===== src/rtl/sprite_line_scheduler_pkg.sv =====
// Shared definitions for the sprite line scheduler.
// Contents: default sprite/ROM geometry, FSM state encoding and the
// transparent texel key used by the compositor.
package sprite_line_scheduler_pkg;

  localparam int SPR_W_DEF  = 30;
  localparam int SPR_H_DEF  = 30;
  localparam int ROM_AW_DEF = 10;
  localparam int ROM_DW_DEF = 12;

  // Texel value the compositor treats as "no sprite pixel here".
  localparam logic [11:0] TRANSPARENT_KEY = 12'h000;

  typedef enum logic [2:0] {
    ST_IDLE,
    ST_CHECK,
    ST_FETCH,
    ST_DRAIN,
    ST_NEXT
  } state_t;

endpackage


===== src/rtl/sprite_line_scheduler_fetch_pipe.sv =====
// Delay line that carries {valid, sprite index, column} alongside a ROM
// read so each returning texel arrives with the tags of the read that
// produced it.
// Ports:
//   clk_pixel, rst_n : clock, asynchronous active-low reset
//   flush            : synchronous clear of every stage (kills in-flight reads)
//   in_valid/sel/col : tags of the read issued this cycle
//   out_valid/sel/col: tags of the read whose data is on the ROM bus now
module sprite_line_scheduler_fetch_pipe #(
  parameter int LAT = 1
) (
  input  logic       clk_pixel,
  input  logic       rst_n,
  input  logic       flush,
  input  logic       in_valid,
  input  logic [2:0] in_sel,
  input  logic [4:0] in_col,
  output logic       out_valid,
  output logic [2:0] out_sel,
  output logic [4:0] out_col
);

  logic [8:0] stage_in;
  logic [8:0] pipe_q [LAT];

  assign stage_in = {in_valid, in_sel, in_col};

  always_ff @(posedge clk_pixel or negedge rst_n) begin
    if (!rst_n) begin
      for (int k = 0; k < LAT; k++) pipe_q[k] <= '0;
    end else if (flush) begin
      for (int k = 0; k < LAT; k++) pipe_q[k] <= '0;
    end else begin
      pipe_q[0] <= stage_in;
      for (int k = 1; k < LAT; k++) pipe_q[k] <= pipe_q[k-1];
    end
  end

  assign out_valid = pipe_q[LAT-1][8];
  assign out_sel   = pipe_q[LAT-1][7:5];
  assign out_col   = pipe_q[LAT-1][4:0];

endmodule


===== src/rtl/sprite_line_scheduler.sv =====
// Shares one sprite ROM among N_SPR sprites, fetching one line ahead of
// display. Each line_start swaps line-buffer banks, publishes which sprites
// finished fetching, and begins fetching rows for the following line into
// the back bank (the bank not selected by buf_bank).
// Ports:
//   clk_pixel, rst_n        : pixel clock, asynchronous active-low reset
//   line_start, line_y      : display line line_y starts this cycle
//   spr_en, spr_y           : per-sprite enable and top line (12 bits each)
//   rom_rd, rom_addr, rom_q : ROM read port, data ROM_LAT cycles after rom_rd
//   buf_we/sel/col/wdata    : texel writes into the back line-buffer bank
//   buf_bank                : bank the compositor reads
//   line_valid              : sprites with complete data in buf_bank
//   busy                    : fetch sequence in progress
//   overrun, overrun_clr    : sticky "line_start while busy" flag and clear
module sprite_line_scheduler
  import sprite_line_scheduler_pkg::*;
#(
  parameter int N_SPR   = 4,
  parameter int SPR_W   = SPR_W_DEF,
  parameter int SPR_H   = SPR_H_DEF,
  parameter int ROM_AW  = ROM_AW_DEF,
  parameter int ROM_DW  = ROM_DW_DEF,
  parameter int ROM_LAT = 1,
  parameter int V_TOTAL = 1125
) (
  input  logic                clk_pixel,
  input  logic                rst_n,
  input  logic                line_start,
  input  logic [11:0]         line_y,
  input  logic [N_SPR-1:0]    spr_en,
  input  logic [12*N_SPR-1:0] spr_y,
  output logic                rom_rd,
  output logic [ROM_AW-1:0]   rom_addr,
  input  logic [ROM_DW-1:0]   rom_q,
  output logic                buf_we,
  output logic                buf_bank,
  output logic [2:0]          buf_sel,
  output logic [4:0]          buf_col,
  output logic [ROM_DW-1:0]   buf_wdata,
  output logic [N_SPR-1:0]    line_valid,
  output logic                busy,
  output logic                overrun,
  input  logic                overrun_clr
);

  localparam int IW = (N_SPR > 1) ? $clog2(N_SPR) : 1;

  state_t            state_q;
  logic [IW-1:0]     idx_q;
  logic [11:0]       target_q;
  logic [4:0]        col_q;
  logic [ROM_AW-1:0] base_q;
  logic [1:0]        drain_q;
  logic [N_SPR-1:0]  done_q;
  logic [N_SPR-1:0]  line_valid_q;
  logic              bank_q;
  logic              overrun_q;

  logic [11:0] spr_y_arr [N_SPR];
  logic [11:0] spr_y_cur;
  logic [11:0] row_d;
  logic        hit_d;
  logic [2:0]  sel_d;

  genvar gi;
  generate
    for (gi = 0; gi < N_SPR; gi++) begin : g_spr_y
      assign spr_y_arr[gi] = spr_y[12*gi +: 12];
    end
  endgenerate

  // Row within the sprite for the target line; the >= test rejects the
  // wrapped result when the sprite starts below the target line.
  assign spr_y_cur = spr_y_arr[idx_q];
  assign row_d     = target_q - spr_y_cur;
  assign hit_d     = spr_en[idx_q] && (target_q >= spr_y_cur) && (row_d < 12'(SPR_H));
  assign sel_d     = 3'(idx_q);

  always_ff @(posedge clk_pixel or negedge rst_n) begin
    if (!rst_n) begin
      state_q      <= ST_IDLE;
      idx_q        <= '0;
      target_q     <= '0;
      col_q        <= '0;
      base_q       <= '0;
      drain_q      <= '0;
      done_q       <= '0;
      line_valid_q <= '0;
      bank_q       <= 1'b0;
      overrun_q    <= 1'b0;
    end else if (line_start) begin
      // Commit whatever finished, restart the sequence for the next line.
      bank_q       <= ~bank_q;
      line_valid_q <= done_q;
      done_q       <= '0;
      overrun_q    <= (state_q != ST_IDLE) | (overrun_q & ~overrun_clr);
      target_q     <= (line_y == 12'(V_TOTAL - 1)) ? 12'd0 : line_y + 12'd1;
      idx_q        <= '0;
      col_q        <= '0;
      drain_q      <= '0;
      state_q      <= ST_CHECK;
    end else begin
      if (overrun_clr) overrun_q <= 1'b0;
      case (state_q)
        ST_IDLE: ;
        ST_CHECK: begin
          if (hit_d) begin
            // Row base is registered here so the ROM address is only an add.
            base_q  <= ROM_AW'(row_d * 12'(SPR_W));
            col_q   <= '0;
            state_q <= ST_FETCH;
          end else begin
            state_q <= ST_NEXT;
          end
        end
        ST_FETCH: begin
          if (col_q == 5'(SPR_W - 1)) begin
            drain_q <= '0;
            state_q <= ST_DRAIN;
          end else begin
            col_q <= col_q + 5'd1;
          end
        end
        ST_DRAIN: begin
          // Last texel write is on the bus in the final DRAIN cycle.
          if (drain_q == 2'(ROM_LAT - 1)) begin
            done_q[idx_q] <= 1'b1;
            state_q       <= ST_NEXT;
          end else begin
            drain_q <= drain_q + 2'd1;
          end
        end
        ST_NEXT: begin
          if (idx_q == IW'(N_SPR - 1)) begin
            state_q <= ST_IDLE;
          end else begin
            idx_q   <= idx_q + 1'b1;
            state_q <= ST_CHECK;
          end
        end
        default: state_q <= ST_IDLE;
      endcase
    end
  end

  assign rom_rd   = (state_q == ST_FETCH);
  assign rom_addr = rom_rd ? (base_q + ROM_AW'(col_q)) : '0;

  logic       pipe_valid;
  logic [2:0] pipe_sel;
  logic [4:0] pipe_col;

  // line_start flushes the tags so reads from an abandoned fetch never write.
  sprite_line_scheduler_fetch_pipe #(
    .LAT (ROM_LAT)
  ) u_fetch_pipe (
    .clk_pixel (clk_pixel),
    .rst_n     (rst_n),
    .flush     (line_start),
    .in_valid  (rom_rd),
    .in_sel    (sel_d),
    .in_col    (col_q),
    .out_valid (pipe_valid),
    .out_sel   (pipe_sel),
    .out_col   (pipe_col)
  );

  assign buf_we     = pipe_valid;
  assign buf_sel    = pipe_valid ? pipe_sel : 3'd0;
  assign buf_col    = pipe_valid ? pipe_col : 5'd0;
  assign buf_wdata  = pipe_valid ? rom_q : '0;
  assign buf_bank   = bank_q;
  assign line_valid = line_valid_q;
  assign busy       = (state_q != ST_IDLE);
  assign overrun    = overrun_q;

endmodule


===== config.mk =====
export PLATFORM = asap7
export DESIGN_NAME = sprite_line_scheduler
export DESIGN_NICKNAME = d
export VERILOG_FILES = /design/src/rtl/sprite_line_scheduler_pkg.sv /design/src/rtl/sprite_line_scheduler_fetch_pipe.sv /design/src/rtl/sprite_line_scheduler.sv
export SDC_FILE = /design/constraint.sdc
export NUM_CORES = 1
export LEC_CHECK = 0
export BUFFER_PORTS_ARGS = -buffer_cell BUFx2_ASAP7_75t_R
export CORE_MARGIN = 1.5
export CORE_UTILIZATION = 51
export CORNER = BC
export CTS_CLUSTER_SIZE = 20
export DETAILED_ROUTE_END_ITERATION = 12
export PLACE_DENSITY = 0.86
export SLEW_MARGIN = 25
export SYNTH_ARGS = -nofsm -noshare
export SYNTH_HDL_FRONTEND = slang
export SYNTH_SLANG_ARGS = --single-unit

===== constraint.sdc =====
# times in ps, capacitances in fF
create_clock -name clk_pixel -period 510 [get_ports clk_pixel]
set_input_delay 127.5 -clock clk_pixel [delete_from_list [all_inputs] [get_ports clk_pixel]]
set_output_delay 127.5 -clock clk_pixel [all_outputs]
set_load 5 [all_outputs]

==> results of run 1 <==
[cell usage after synthesis (all sizes together) (2+ instances only)]
| master | count | share of area (%) |
|---|---|---|
| OA31 | 3 | 0.95 |
| FA | 12 | 3.6 |
| XOR2 | 7 | 1.6 |
| OR2 | 13 | 1.7 |
| OAI22 | 8 | 1.7 |
| INV | 73 | 4.7 |
| AOI21 | 12 | 2.0 |
| OA211 | 26 | 4.4 |
| OR3 | 27 | 3.4 |
| NOR2 | 32 | 4.2 |
| AND2 | 41 | 5.3 |
| AND3 | 21 | 2.7 |
| MAJ | 6 | 1.1 |
| NAND2 | 43 | 5.5 |
| AO21 | 23 | 2.9 |
| AOI221 | 2 | 0.59 |
| OAI21 | 21 | 3.6 |
| AO211 | 8 | 2.7 |
| DFFASRHQN | 51 | 28 |
| AO221 | 3 | 0.64 |
| OR4 | 5 | 0.74 |
| XNOR2 | 24 | 5.6 |
| BUF | 25 | 3.6 |
| AOI211 | 3 | 0.76 |
| AND4 | 5 | 0.74 |
| AO32 | 3 | 0.51 |
| OA21 | 29 | 4.3 |
| OR5 | 2 | 0.34 |
| AND5 | 2 | 0.59 |
[state kept, by name, indices dropped and copies added, names as in the netlist]
| register | count |
|---|---|
| col_q | 5 |
| state_q | 3 |
| target_q | 12 |
| idx_q | 2 |
| u_fetch_pipe.pipe_q | 8 |
| base_q | 9 |
| buf_bank | 1 |
| done_q | 4 |
| overrun | 1 |
| drain_q | 2 |
| line_valid | 4 |
[through the flow]
stage / hold WS [ps] / std cells / cell area, µm² / setup TNS [ps]
2_1_floorplan: 37.00 / 587 / 71.11 / -40.68
4_1_cts: 39.07 / 806 / 83.57 / 0
6_report: 39.09 / 806 / 83.57 / 0
5_1_grt: 40.22 / 806 / 83.57 / 0
3_3_place_gp: 38.52 / 798 / 82.80 / -60.94
3_5_place_dp: 38.75 / 798 / 82.80 / -91.80
[worst paths after layout]
check | slack (ps) | from | cells after the start | endpoint
worst min register to register | 39 | overrun | 1 | overrun
worst min-delay path | 39 | overrun | 1 | overrun
worst max-delay path | 13 | spr_y[0] | 18 | base_q[9]
min in group asynchronous | 107 | rst_n | 1 | col_q[2]
max in group asynchronous | 358 | rst_n | 1 | target_q[1]
worst max register to register | 14 | idx_q[0] | 17 | base_q[9]
[placed cells by master (no fill, tap or decap), drive strengths merged, types with 2 or more instances in the layout]
cell,instances
AND2,41
AND3,21
AND4,5
AND5,2
AO21,23
AO211,8
AO221,3
AO32,3
AOI21,12
AOI211,3
AOI221,2
BUF,158
DFFASRHQN,51
FA,12
INV,75
MAJ,6
NAND2,43
NOR2,32
OA21,29
OA211,26
OA31,3
OAI21,21
OAI22,8
OR2,13
OR3,27
OR4,5
OR5,2
TIEHI,51
XNOR2,24
XOR2,7
[power by group]
part	internal (mW)	switching [mW]
Sequential	0.130	0.0205
Combinational	0.424	0.285
Clock	0.0291	0.0509
Total	0.583	0.356
[metal layers]
layer	routed length, µm	vias up	track usage (%)
M2	533	2918	18.16
M1	-	2103	-
M3	697	284	16.80
M6	0	0	0
M7	0	-	0
M5	57	0	2.105
M4	134	49	2.587
[area by class of cell]
class / instances / area [µm²] / share of cell area (%)
clock buffers: 6 / 0.5832 / 0.6978
clock inverters: 2 / 0.1895 / 0.2268
inverters: 73 / 3.281 / 3.925
multi-input cells: 386 / 43.75 / 52.36
flip-flops and latches: 51 / 19.33 / 23.13
well taps: 84 / 2.449 / 2.931
tie cells: 52 / 2.274 / 2.722
repair buffers: 152 / 11.71 / 14.01
[logic make-up after synthesis]
group	after synthesis	synth area share (%)
simple gates	193	25.66
buf+inv	98	8.291
compound gates	144	25.87
xor+xnor	31	7.231
flops	51	28.12
fa+ha+maj	18	4.707
other cells	2	0.1272
[worst reg2reg max path: stages, from the launching register on]
cell,delay (ps)
DFFASRHQNx1,71
INVx2,27
AO211x2,28
AND3x1,26
FAx1,28
OA31x2,25
AO21x1,18
MAJx2,20
XNOR2x2,24
FAx1,29
INVx1,14
FAx1,49
AO32x1,36
OA31x2,20
MAJx2,22
MAJx2,21
XNOR2x2,20
AOI21x1,8
==> flow_summary.json, run 1 <==
{
  "clockBufferDepth": 2,
  "die_w_um": 14.61,
  "ys_warn_count": 1,
  "slew_headroom_pct": 44.48,
  "final-setup-viol-count": 0,
  "fin_crit_ps": 497.3,
  "status": "complete, no violations",
  "skew_ps": 4.159,
  "crit_path_end_kind": "flop",
  "cts_tree": "done",
  "final_core_util_pct": 63.77,
  "finalCritPeriodShare_pct": 97.51,
  "track_usage_pct": 8.169,
  "required_ps": 541,
  "syn_area_um2": 68.76,
  "grt_overflow": 0,
  "n_antenna_cell": 0,
  "rsz0062_at_grt": "no",
  "dieArea_um2": 213.5,
  "critPathTopFamily": "adder cells",
  "clock_latency_ps": 46,
  "grt_pass1_wl_um": 2342,
  "critPathBufInv": 2,
  "routedWlPerCell_um": 1.766,
  "final.setup.worst_slack_ps": 12.71,
  "cts.htree.levels": 2,
  "ys_seq_elements": 51,
  "syn_to_final_growth_pct": 21.54,
  "num_vias": 5354,
  "startpoint_type": "primary input",
  "drive_gt1_share_pct": 45.15,
  "gp_congestion": 0.5637,
  "drt-initial-drc-count": 149,
  "finalPower_uw": 939.4,
  "cts_sinks": 51,
  "fin_nets": 813,
  "cts_setup_buffers": 0,
  "p_leak_nw": 48.46,
  "drt_wl_total_um": 1423,
  "powerDensity_mw_per_mm2": 11240,
  "hold_viol_final": 0,
  "core_um2": 131.0,
  "initial_core_util_pct": 52.47,
  "numCtsBuffers": 5,
  "numPortBuffers": 117,
  "slowest_delay_ps": 49,
  "tightestPinTransition_ps": 177.7,
  "ir_drop_uv": 6135,
  "grt_max_degree": 52,
  "detail-route-antenna-nets": 0,
  "dr.pass1.iters": 4,
  "n_fill_cell": 690,
  "final_max_slew_viol_count": 0,
  "drc": 0,
  "async_flop_share_pct": 100.0,
  "root_buffer": "BUFx4",
  "worstPathArrival_ps": 529,
  "grt_pass1_vias": 5120,
  "fmaxAchievable_mhz": 2011,
  "dp_slack_ps": -34.27,
  "clkSlewWorstSetupHoldPaths_ps": 24,
  "hold_buffers": 0,
  "worst_path_max_delay_cell": "FAx1",
  "cap_viol_max_count": 0,
  "syn_area_per_cell_um2": 0.1280,
  "critPathKind": "primary input to flop",
  "hold_path.class": "flop to flop",
  "place_hpwl_um": 1226,
  "synthFlopType": "DFFASRHQNx1",
  "path_max_fanout": 3,
  "ctsResizeCount": 0,
  "synth_cells": 537,
  "pin_count": 119,
  "critical_path.cell_chain": "BUFx2 > AND2x4 > AO211x2 > AND3x1 > FAx1 > OA31x2 > AO21x1 > MAJx2 > XNOR2x2 > FAx1 > INVx1 > FAx1 > AO32x1 > OA31x2 > MAJx2 > MAJx2 > XNOR2x2 > AOI21x1",
  "viasPerCell": 6.643,
  "die_h_um": 14.61,
  "yosysSeqAreaShare_pct": 28.12,
  "rows": 42,
  "yosysUniqueCellTypes": 44
}
No activity file was read; power rests on OpenSTA's default activity.
==> inputs of run 2 (changes only) <==
- CORE_UTILIZATION: 51 -> 47
- PLACE_DENSITY: 0.86 -> 0.8
==> run 2 against run 1 <==
Compared with the run above:
- non-clock buffer count unchanged
- global-route usage down 0.45 points
- sequential power about the same
- first-iteration DRC count down 39%
- clock-buffer cell count unchanged
- clock power up 2%
- hold slack better by 0.78 ps
- core utilization down 5.2 points
- highest routed layer unchanged
==> flow_summary.json, run 2 (same netlist as run 1, synthesis figures left out) <==
{
  "final-setup-viol-count": 0,
  "viasPerCell": 6.507,
  "hold_buffers": 0,
  "critical_path.cell_chain": "BUFx2 > AND2x4 > AO211x2 > AND3x1 > FAx1 > OA31x2 > AO21x1 > MAJx2 > XNOR2x2 > FAx1 > INVx1 > FAx1 > AO32x1 > OA31x2 > MAJx2 > MAJx2 > XNOR2x2 > AOI21x1",
  "final_cells": 810,
  "n_fill_cell": 755,
  "critPathKind": "primary input to flop",
  "pwr-share-clk_pct": 8.6,
  "critPathTopFamily": "adder cells",
  "final_max_slew_viol_count": 0,
  "drc": 0,
  "pwr-share-seq_pct": 15.9,
  "final_common_cell": "BUFx2",
  "worstPathArrival_ps": 528,
  "clkSlewWorstSetupHoldPaths_ps": 23,
  "fin_nets": 813,
  "power_switching_uw": 357.6,
  "syn_to_final_growth_pct": 21.90,
  "fin_crit_ps": 496.8,
  "worst_path_max_delay_cell": "FAx1",
  "whs_ps": 39.87,
  "drt-initial-drc-count": 91,
  "cts_tree": "done",
  "required_ps": 541,
  "hold_viol_final": 0,
  "clock_latency_ps": 45,
  "multiInputGateArea_um2": 43.75,
  "drive_gt1_share_pct": 45.15,
  "clockBufferDepth": 2,
  "gp_congestion": 0.5896,
  "design_area_um2": 83.82,
  "regMostFlops": "target_q",
  "dpl.cell_count": 802,
  "crit_path_end_kind": "flop",
  "numCtsBuffers": 5,
  "ir_drop_uv": 4955,
  "grt_pass1_vias": 5130,
  "final_core_util_pct": 58.59,
  "finalCritPeriodShare_pct": 97.41,
  "cts_sinks": 51,
  "die_h_um": 15.10,
  "track_usage_pct": 7.720,
  "pwr-share-comb_pct": 75.4,
  "num_vias": 5271,
  "p_leak_nw": 48.73,
  "status": "complete, no violations",
  "pin_count": 119,
  "grt_max_degree": 52,
  "final_cell_mix": "BUFx2 (118), INVx1 (69), DFFASRHQNx1 (51), TIEHIx1 (51), NAND2x1 (43)",
  "hold_path.class": "flop to flop",
  "reg_top3": "target_q: 12 flops, base_q: 9 flops, u_fetch_pipe.pipe_q: 8 flops",
  "n_antenna_cell": 0,
  "placed_cell_area_um2": 83.03,
  "rows": 44,
  "die_w_um": 15.10,
  "slowest_delay_ps": 48,
  "dieArea_um2": 227.9,
  "ctsResizeCount": 0,
  "path_max_fanout": 3,
  "fmaxAchievable_mhz": 2013,
  "dr.pass1.iters": 3,
  "initial_core_util_pct": 48.06,
  "largest_reg_flops": 12,
  "p_int_uw": 583.8,
  "skew_ps": 3.408,
  "detail-route-antenna-nets": 0,
  "place_hpwl_um": 1234,
  "drt_wl_total_um": 1444,
  "tightestPinTransition_ps": 171.3,
  "seqCellArea_um2": 19.33,
  "cap_viol_max_count": 0,
  "rsz0062_at_grt": "no",
  "grt_overflow": 0,
  "routedWlPerCell_um": 1.783,
  "core_um2": 143.1,
  "root_buffer": "BUFx4",
  "critPathBufInv": 2,
  "cts.htree.levels": 2,
  "powerDensity_mw_per_mm2": 11230,
  "fin_setup_tns_ps": 0,
  "numPortBuffers": 117,
  "switching_share_pct": 37.98,
  "grt_pass1_wl_um": 2345,
  "slew_headroom_pct": 46.46,
  "startpoint_type": "primary input",
  "cts_setup_buffers": 0
}
run 2: routing by layer:
metal	wire length [µm]	vias up	GRT usage [%]	share of wire (%)
M7	0	-	0	0
M6	0	0	0	0
M5	64	0	2.425	4.4
M4	143	51	2.685	9.9
M3	702	288	15.56	49
M2	533	2828	16.84	37
M1	-	2104	-	-
run 2: layout make-up:
type                    instances  share of cell area, %
multi-input cells             386                  52.20
flip-flops and latches         51                  23.06
repair buffers                152                  14.11
inverters                      73                  3.914
well taps                      88                  3.061
tie cells                      52                  2.714
clock buffers                   6                 0.6958
clock inverters                 2                 0.2435
run 2: metrics by stage:
stage          setup WS (ps)  power (mW)
6_report               13.23      0.9415
5_1_grt                2.012      0.9779
4_1_cts                14.47      0.9439
3_5_place_dp          -28.69      0.8637
3_3_place_gp          -21.49      0.8502
2_1_floorplan         -25.76      0.7239
run 2: final timing paths:
kind	start	to	slack (ps)	cells past startpoint
worst max-delay path	spr_y[0]	base_q[9]	13	18
worst min-delay path	overrun	overrun	40	1
worst max register to register	idx_q[0]	base_q[9]	20	17
worst min register to register	overrun	overrun	40	1
max in group asynchronous	rst_n	target_q[1]	361	1
min in group asynchronous	rst_n	u_fetch_pipe.pipe_q[3]	112	1
run 2: power groups by stage:
stage / registers, mW / clock network [mW] / logic [mW]
floorplan: 0.148 / 0 / 0.576
global placement: 0.153 / 0 / 0.697
detailed placement: 0.154 / 0 / 0.710
CTS: 0.150 / 0.0825 / 0.711
global route: 0.151 / 0.0871 / 0.740
finish: 0.150 / 0.0813 / 0.710
==> inputs of run 3 (changes only) <==
- CORE_MARGIN: 1.5 -> 1
==> run 3 against run 2 <==
Compared with the run above:
- sequential power is essentially flat
- largest cell class unchanged
- critical path depth is the same
- die area shrank 13%
- sequential cell count is the same
- global-route usage grew 0.89 points
- via count grew 0.95%
- final cell count is the same
==> flow_summary.json, run 3 (same netlist as run 1, synthesis figures left out) <==
{
  "root_buffer": "BUFx4",
  "grt_pass1_wl_um": 2281,
  "final_cell_mix": "BUFx2 (118), INVx1 (69), DFFASRHQNx1 (51), TIEHIx1 (51), NAND2x1 (43)",
  "grt_overflow": 0,
  "p_int_uw": 583.5,
  "final_core_util_pct": 58.50,
  "dieArea_um2": 198.7,
  "track_usage_pct": 8.614,
  "final_common_cell": "BUFx2",
  "regMostFlops": "target_q",
  "pin_count": 119,
  "clkSlewWorstSetupHoldPaths_ps": 26,
  "ir_drop_uv": 6350,
  "design_area_um2": 83.69,
  "worst_path_max_delay_cell": "FAx1",
  "drive_gt1_share_pct": 45.15,
  "worstPathArrival_ps": 528,
  "final-setup-viol-count": 0,
  "hold_buffers": 0,
  "cts_setup_buffers": 0,
  "grt_max_degree": 52,
  "pwr-share-clk_pct": 8.7,
  "r2r_slack_ps": 17,
  "pwr-share-comb_pct": 75.4,
  "drt-initial-drc-count": 94,
  "rsz0062_at_grt": "no",
  "regToRegEndpoint": "base_q[9]",
  "n_fill_cell": 726,
  "cap_viol_max_count": 0,
  "initial_core_util_pct": 48.06,
  "detail-route-antenna-nets": 0,
  "dr.pass1.iters": 4,
  "placed_cell_area_um2": 82.92,
  "tightestPinTransition_ps": 178.4,
  "numCtsBuffers": 5,
  "ff2ff_path_depth": 17,
  "crit_path_end_kind": "flop",
  "grt_pass1_vias": 5194,
  "hold_path.class": "flop to flop",
  "crit_end": "base_q[9]",
  "hold_viol_final": 0,
  "power_switching_uw": 357.3,
  "cp-startpoint": "spr_y[0]",
  "final_max_slew_viol_count": 0,
  "viasPerCell": 6.569,
  "reg_top3": "target_q: 12 flops, base_q: 9 flops, u_fetch_pipe.pipe_q: 8 flops",
  "pwr-share-seq_pct": 15.9,
  "fin_nets": 813,
  "reg2reg_from": "idx_q[0]",
  "numPortBuffers": 117,
  "powerDensity_mw_per_mm2": 11240,
  "critPathKind": "primary input to flop",
  "die_h_um": 14.10,
  "dpl.cell_count": 802,
  "final_cells": 810,
  "status": "complete, no violations",
  "slowest_delay_ps": 48,
  "num_vias": 5321,
  "skew_ps": 4.277,
  "die_w_um": 14.10,
  "clockBufferDepth": 2,
  "rows": 44,
  "gp_congestion": 0.5632,
  "routedWlPerCell_um": 1.711,
  "whs_ps": 39.70,
  "clock_latency_ps": 46,
  "critical_path.cell_chain": "BUFx2 > AND2x4 > AO211x2 > AND3x1 > FAx1 > OA31x2 > AO21x1 > MAJx2 > XNOR2x2 > FAx1 > INVx1 > FAx1 > AO32x1 > OA31x2 > MAJx2 > MAJx2 > XNOR2x2 > AOI21x1",
  "p_leak_nw": 48.46,
  "startpoint_type": "primary input",
  "place_hpwl_um": 1178,
  "ctsResizeCount": 0,
  "required_ps": 542,
  "syn_to_final_growth_pct": 21.71,
  "finalCritPeriodShare_pct": 97.18,
  "fmaxAchievable_mhz": 2018,
  "drt_wl_total_um": 1386,
  "drc": 0,
  "slew_headroom_pct": 44.25,
  "cts_sinks": 51,
  "core_um2": 143.1,
  "cts_tree": "done",
  "path_max_fanout": 3,
  "n_antenna_cell": 0,
  "switching_share_pct": 37.98,
  "largest_reg_flops": 12,
  "cts.htree.levels": 2,
  "fin_crit_ps": 495.6
}
[run 3: changes by cell type in the layout (fill, tap and decap cells not counted)]
cell / delta
BUFx3: +2
BUFx6f: -2
INVx5: -1
INVx4: +1
[run 3: worst max-delay path: cells and delay by family]
kind                       cells  cell delay, ps
adders and majority gates      6             167
AOI/OAI and AO/OA              6             122
xor gates and xnor gates       2              44
and+or+nand+nor                2              39
buffers and inverters          2              25
[run 3: power groups by stage]
stage	Clock (mW)	Combinational [mW]	Sequential, mW
CTS	0.0826	0.711	0.150
global route	0.0856	0.738	0.151
global placement	0	0.697	0.153
floorplan	0	0.576	0.148
detailed placement	0	0.711	0.153
finish	0.0817	0.709	0.150
[run 3: stage by stage]
stage | TNS [ps] | setup WS, ps | power (mW)
floorplan | -40.68 | -25.76 | 0.7239
global placement | -61.32 | -21.22 | 0.8502
detailed placement | -91.34 | -31.49 | 0.8642
CTS | 0 | 15.84 | 0.9439
global route | 0 | 0.7549 | 0.9750
finish | 0 | 14.38 | 0.9408
[run 3: worst min path at each step]
stage,slack (ps),depth (start not counted),start,to
global placement,39,1,overrun,overrun
finish,40,1,overrun,overrun
CTS,40,1,overrun,overrun
global route,41,1,overrun,overrun
floorplan,37,1,overrun,overrun
detailed placement,39,1,overrun,overrun
[run 3: final cells by class]
class | instances | area (µm²) | share of cell area, %
inverter | 73 | 3.281 | 3.920
timing repair buffer | 152 | 11.71 | 13.99
clock inverter | 2 | 0.1895 | 0.2265
clock buffer | 6 | 0.5832 | 0.6969
tap | 88 | 2.566 | 3.066
tie | 52 | 2.274 | 2.718
sequential | 51 | 19.33 | 23.10
multi-input combinational | 386 | 43.75 | 52.28
[run 3: metal layers]
| metal | routed length (µm) | GRT usage, % | vias to the layer above |
|---|---|---|---|
| M7 | 0 | 0 | - |
| M1 | - | - | 2103 |
| M5 | 47 | 2.154 | 0 |
| M6 | 0 | 0 | 0 |
| M3 | 694 | 18.21 | 291 |
| M4 | 153 | 2.975 | 46 |
| M2 | 491 | 18.42 | 2881 |
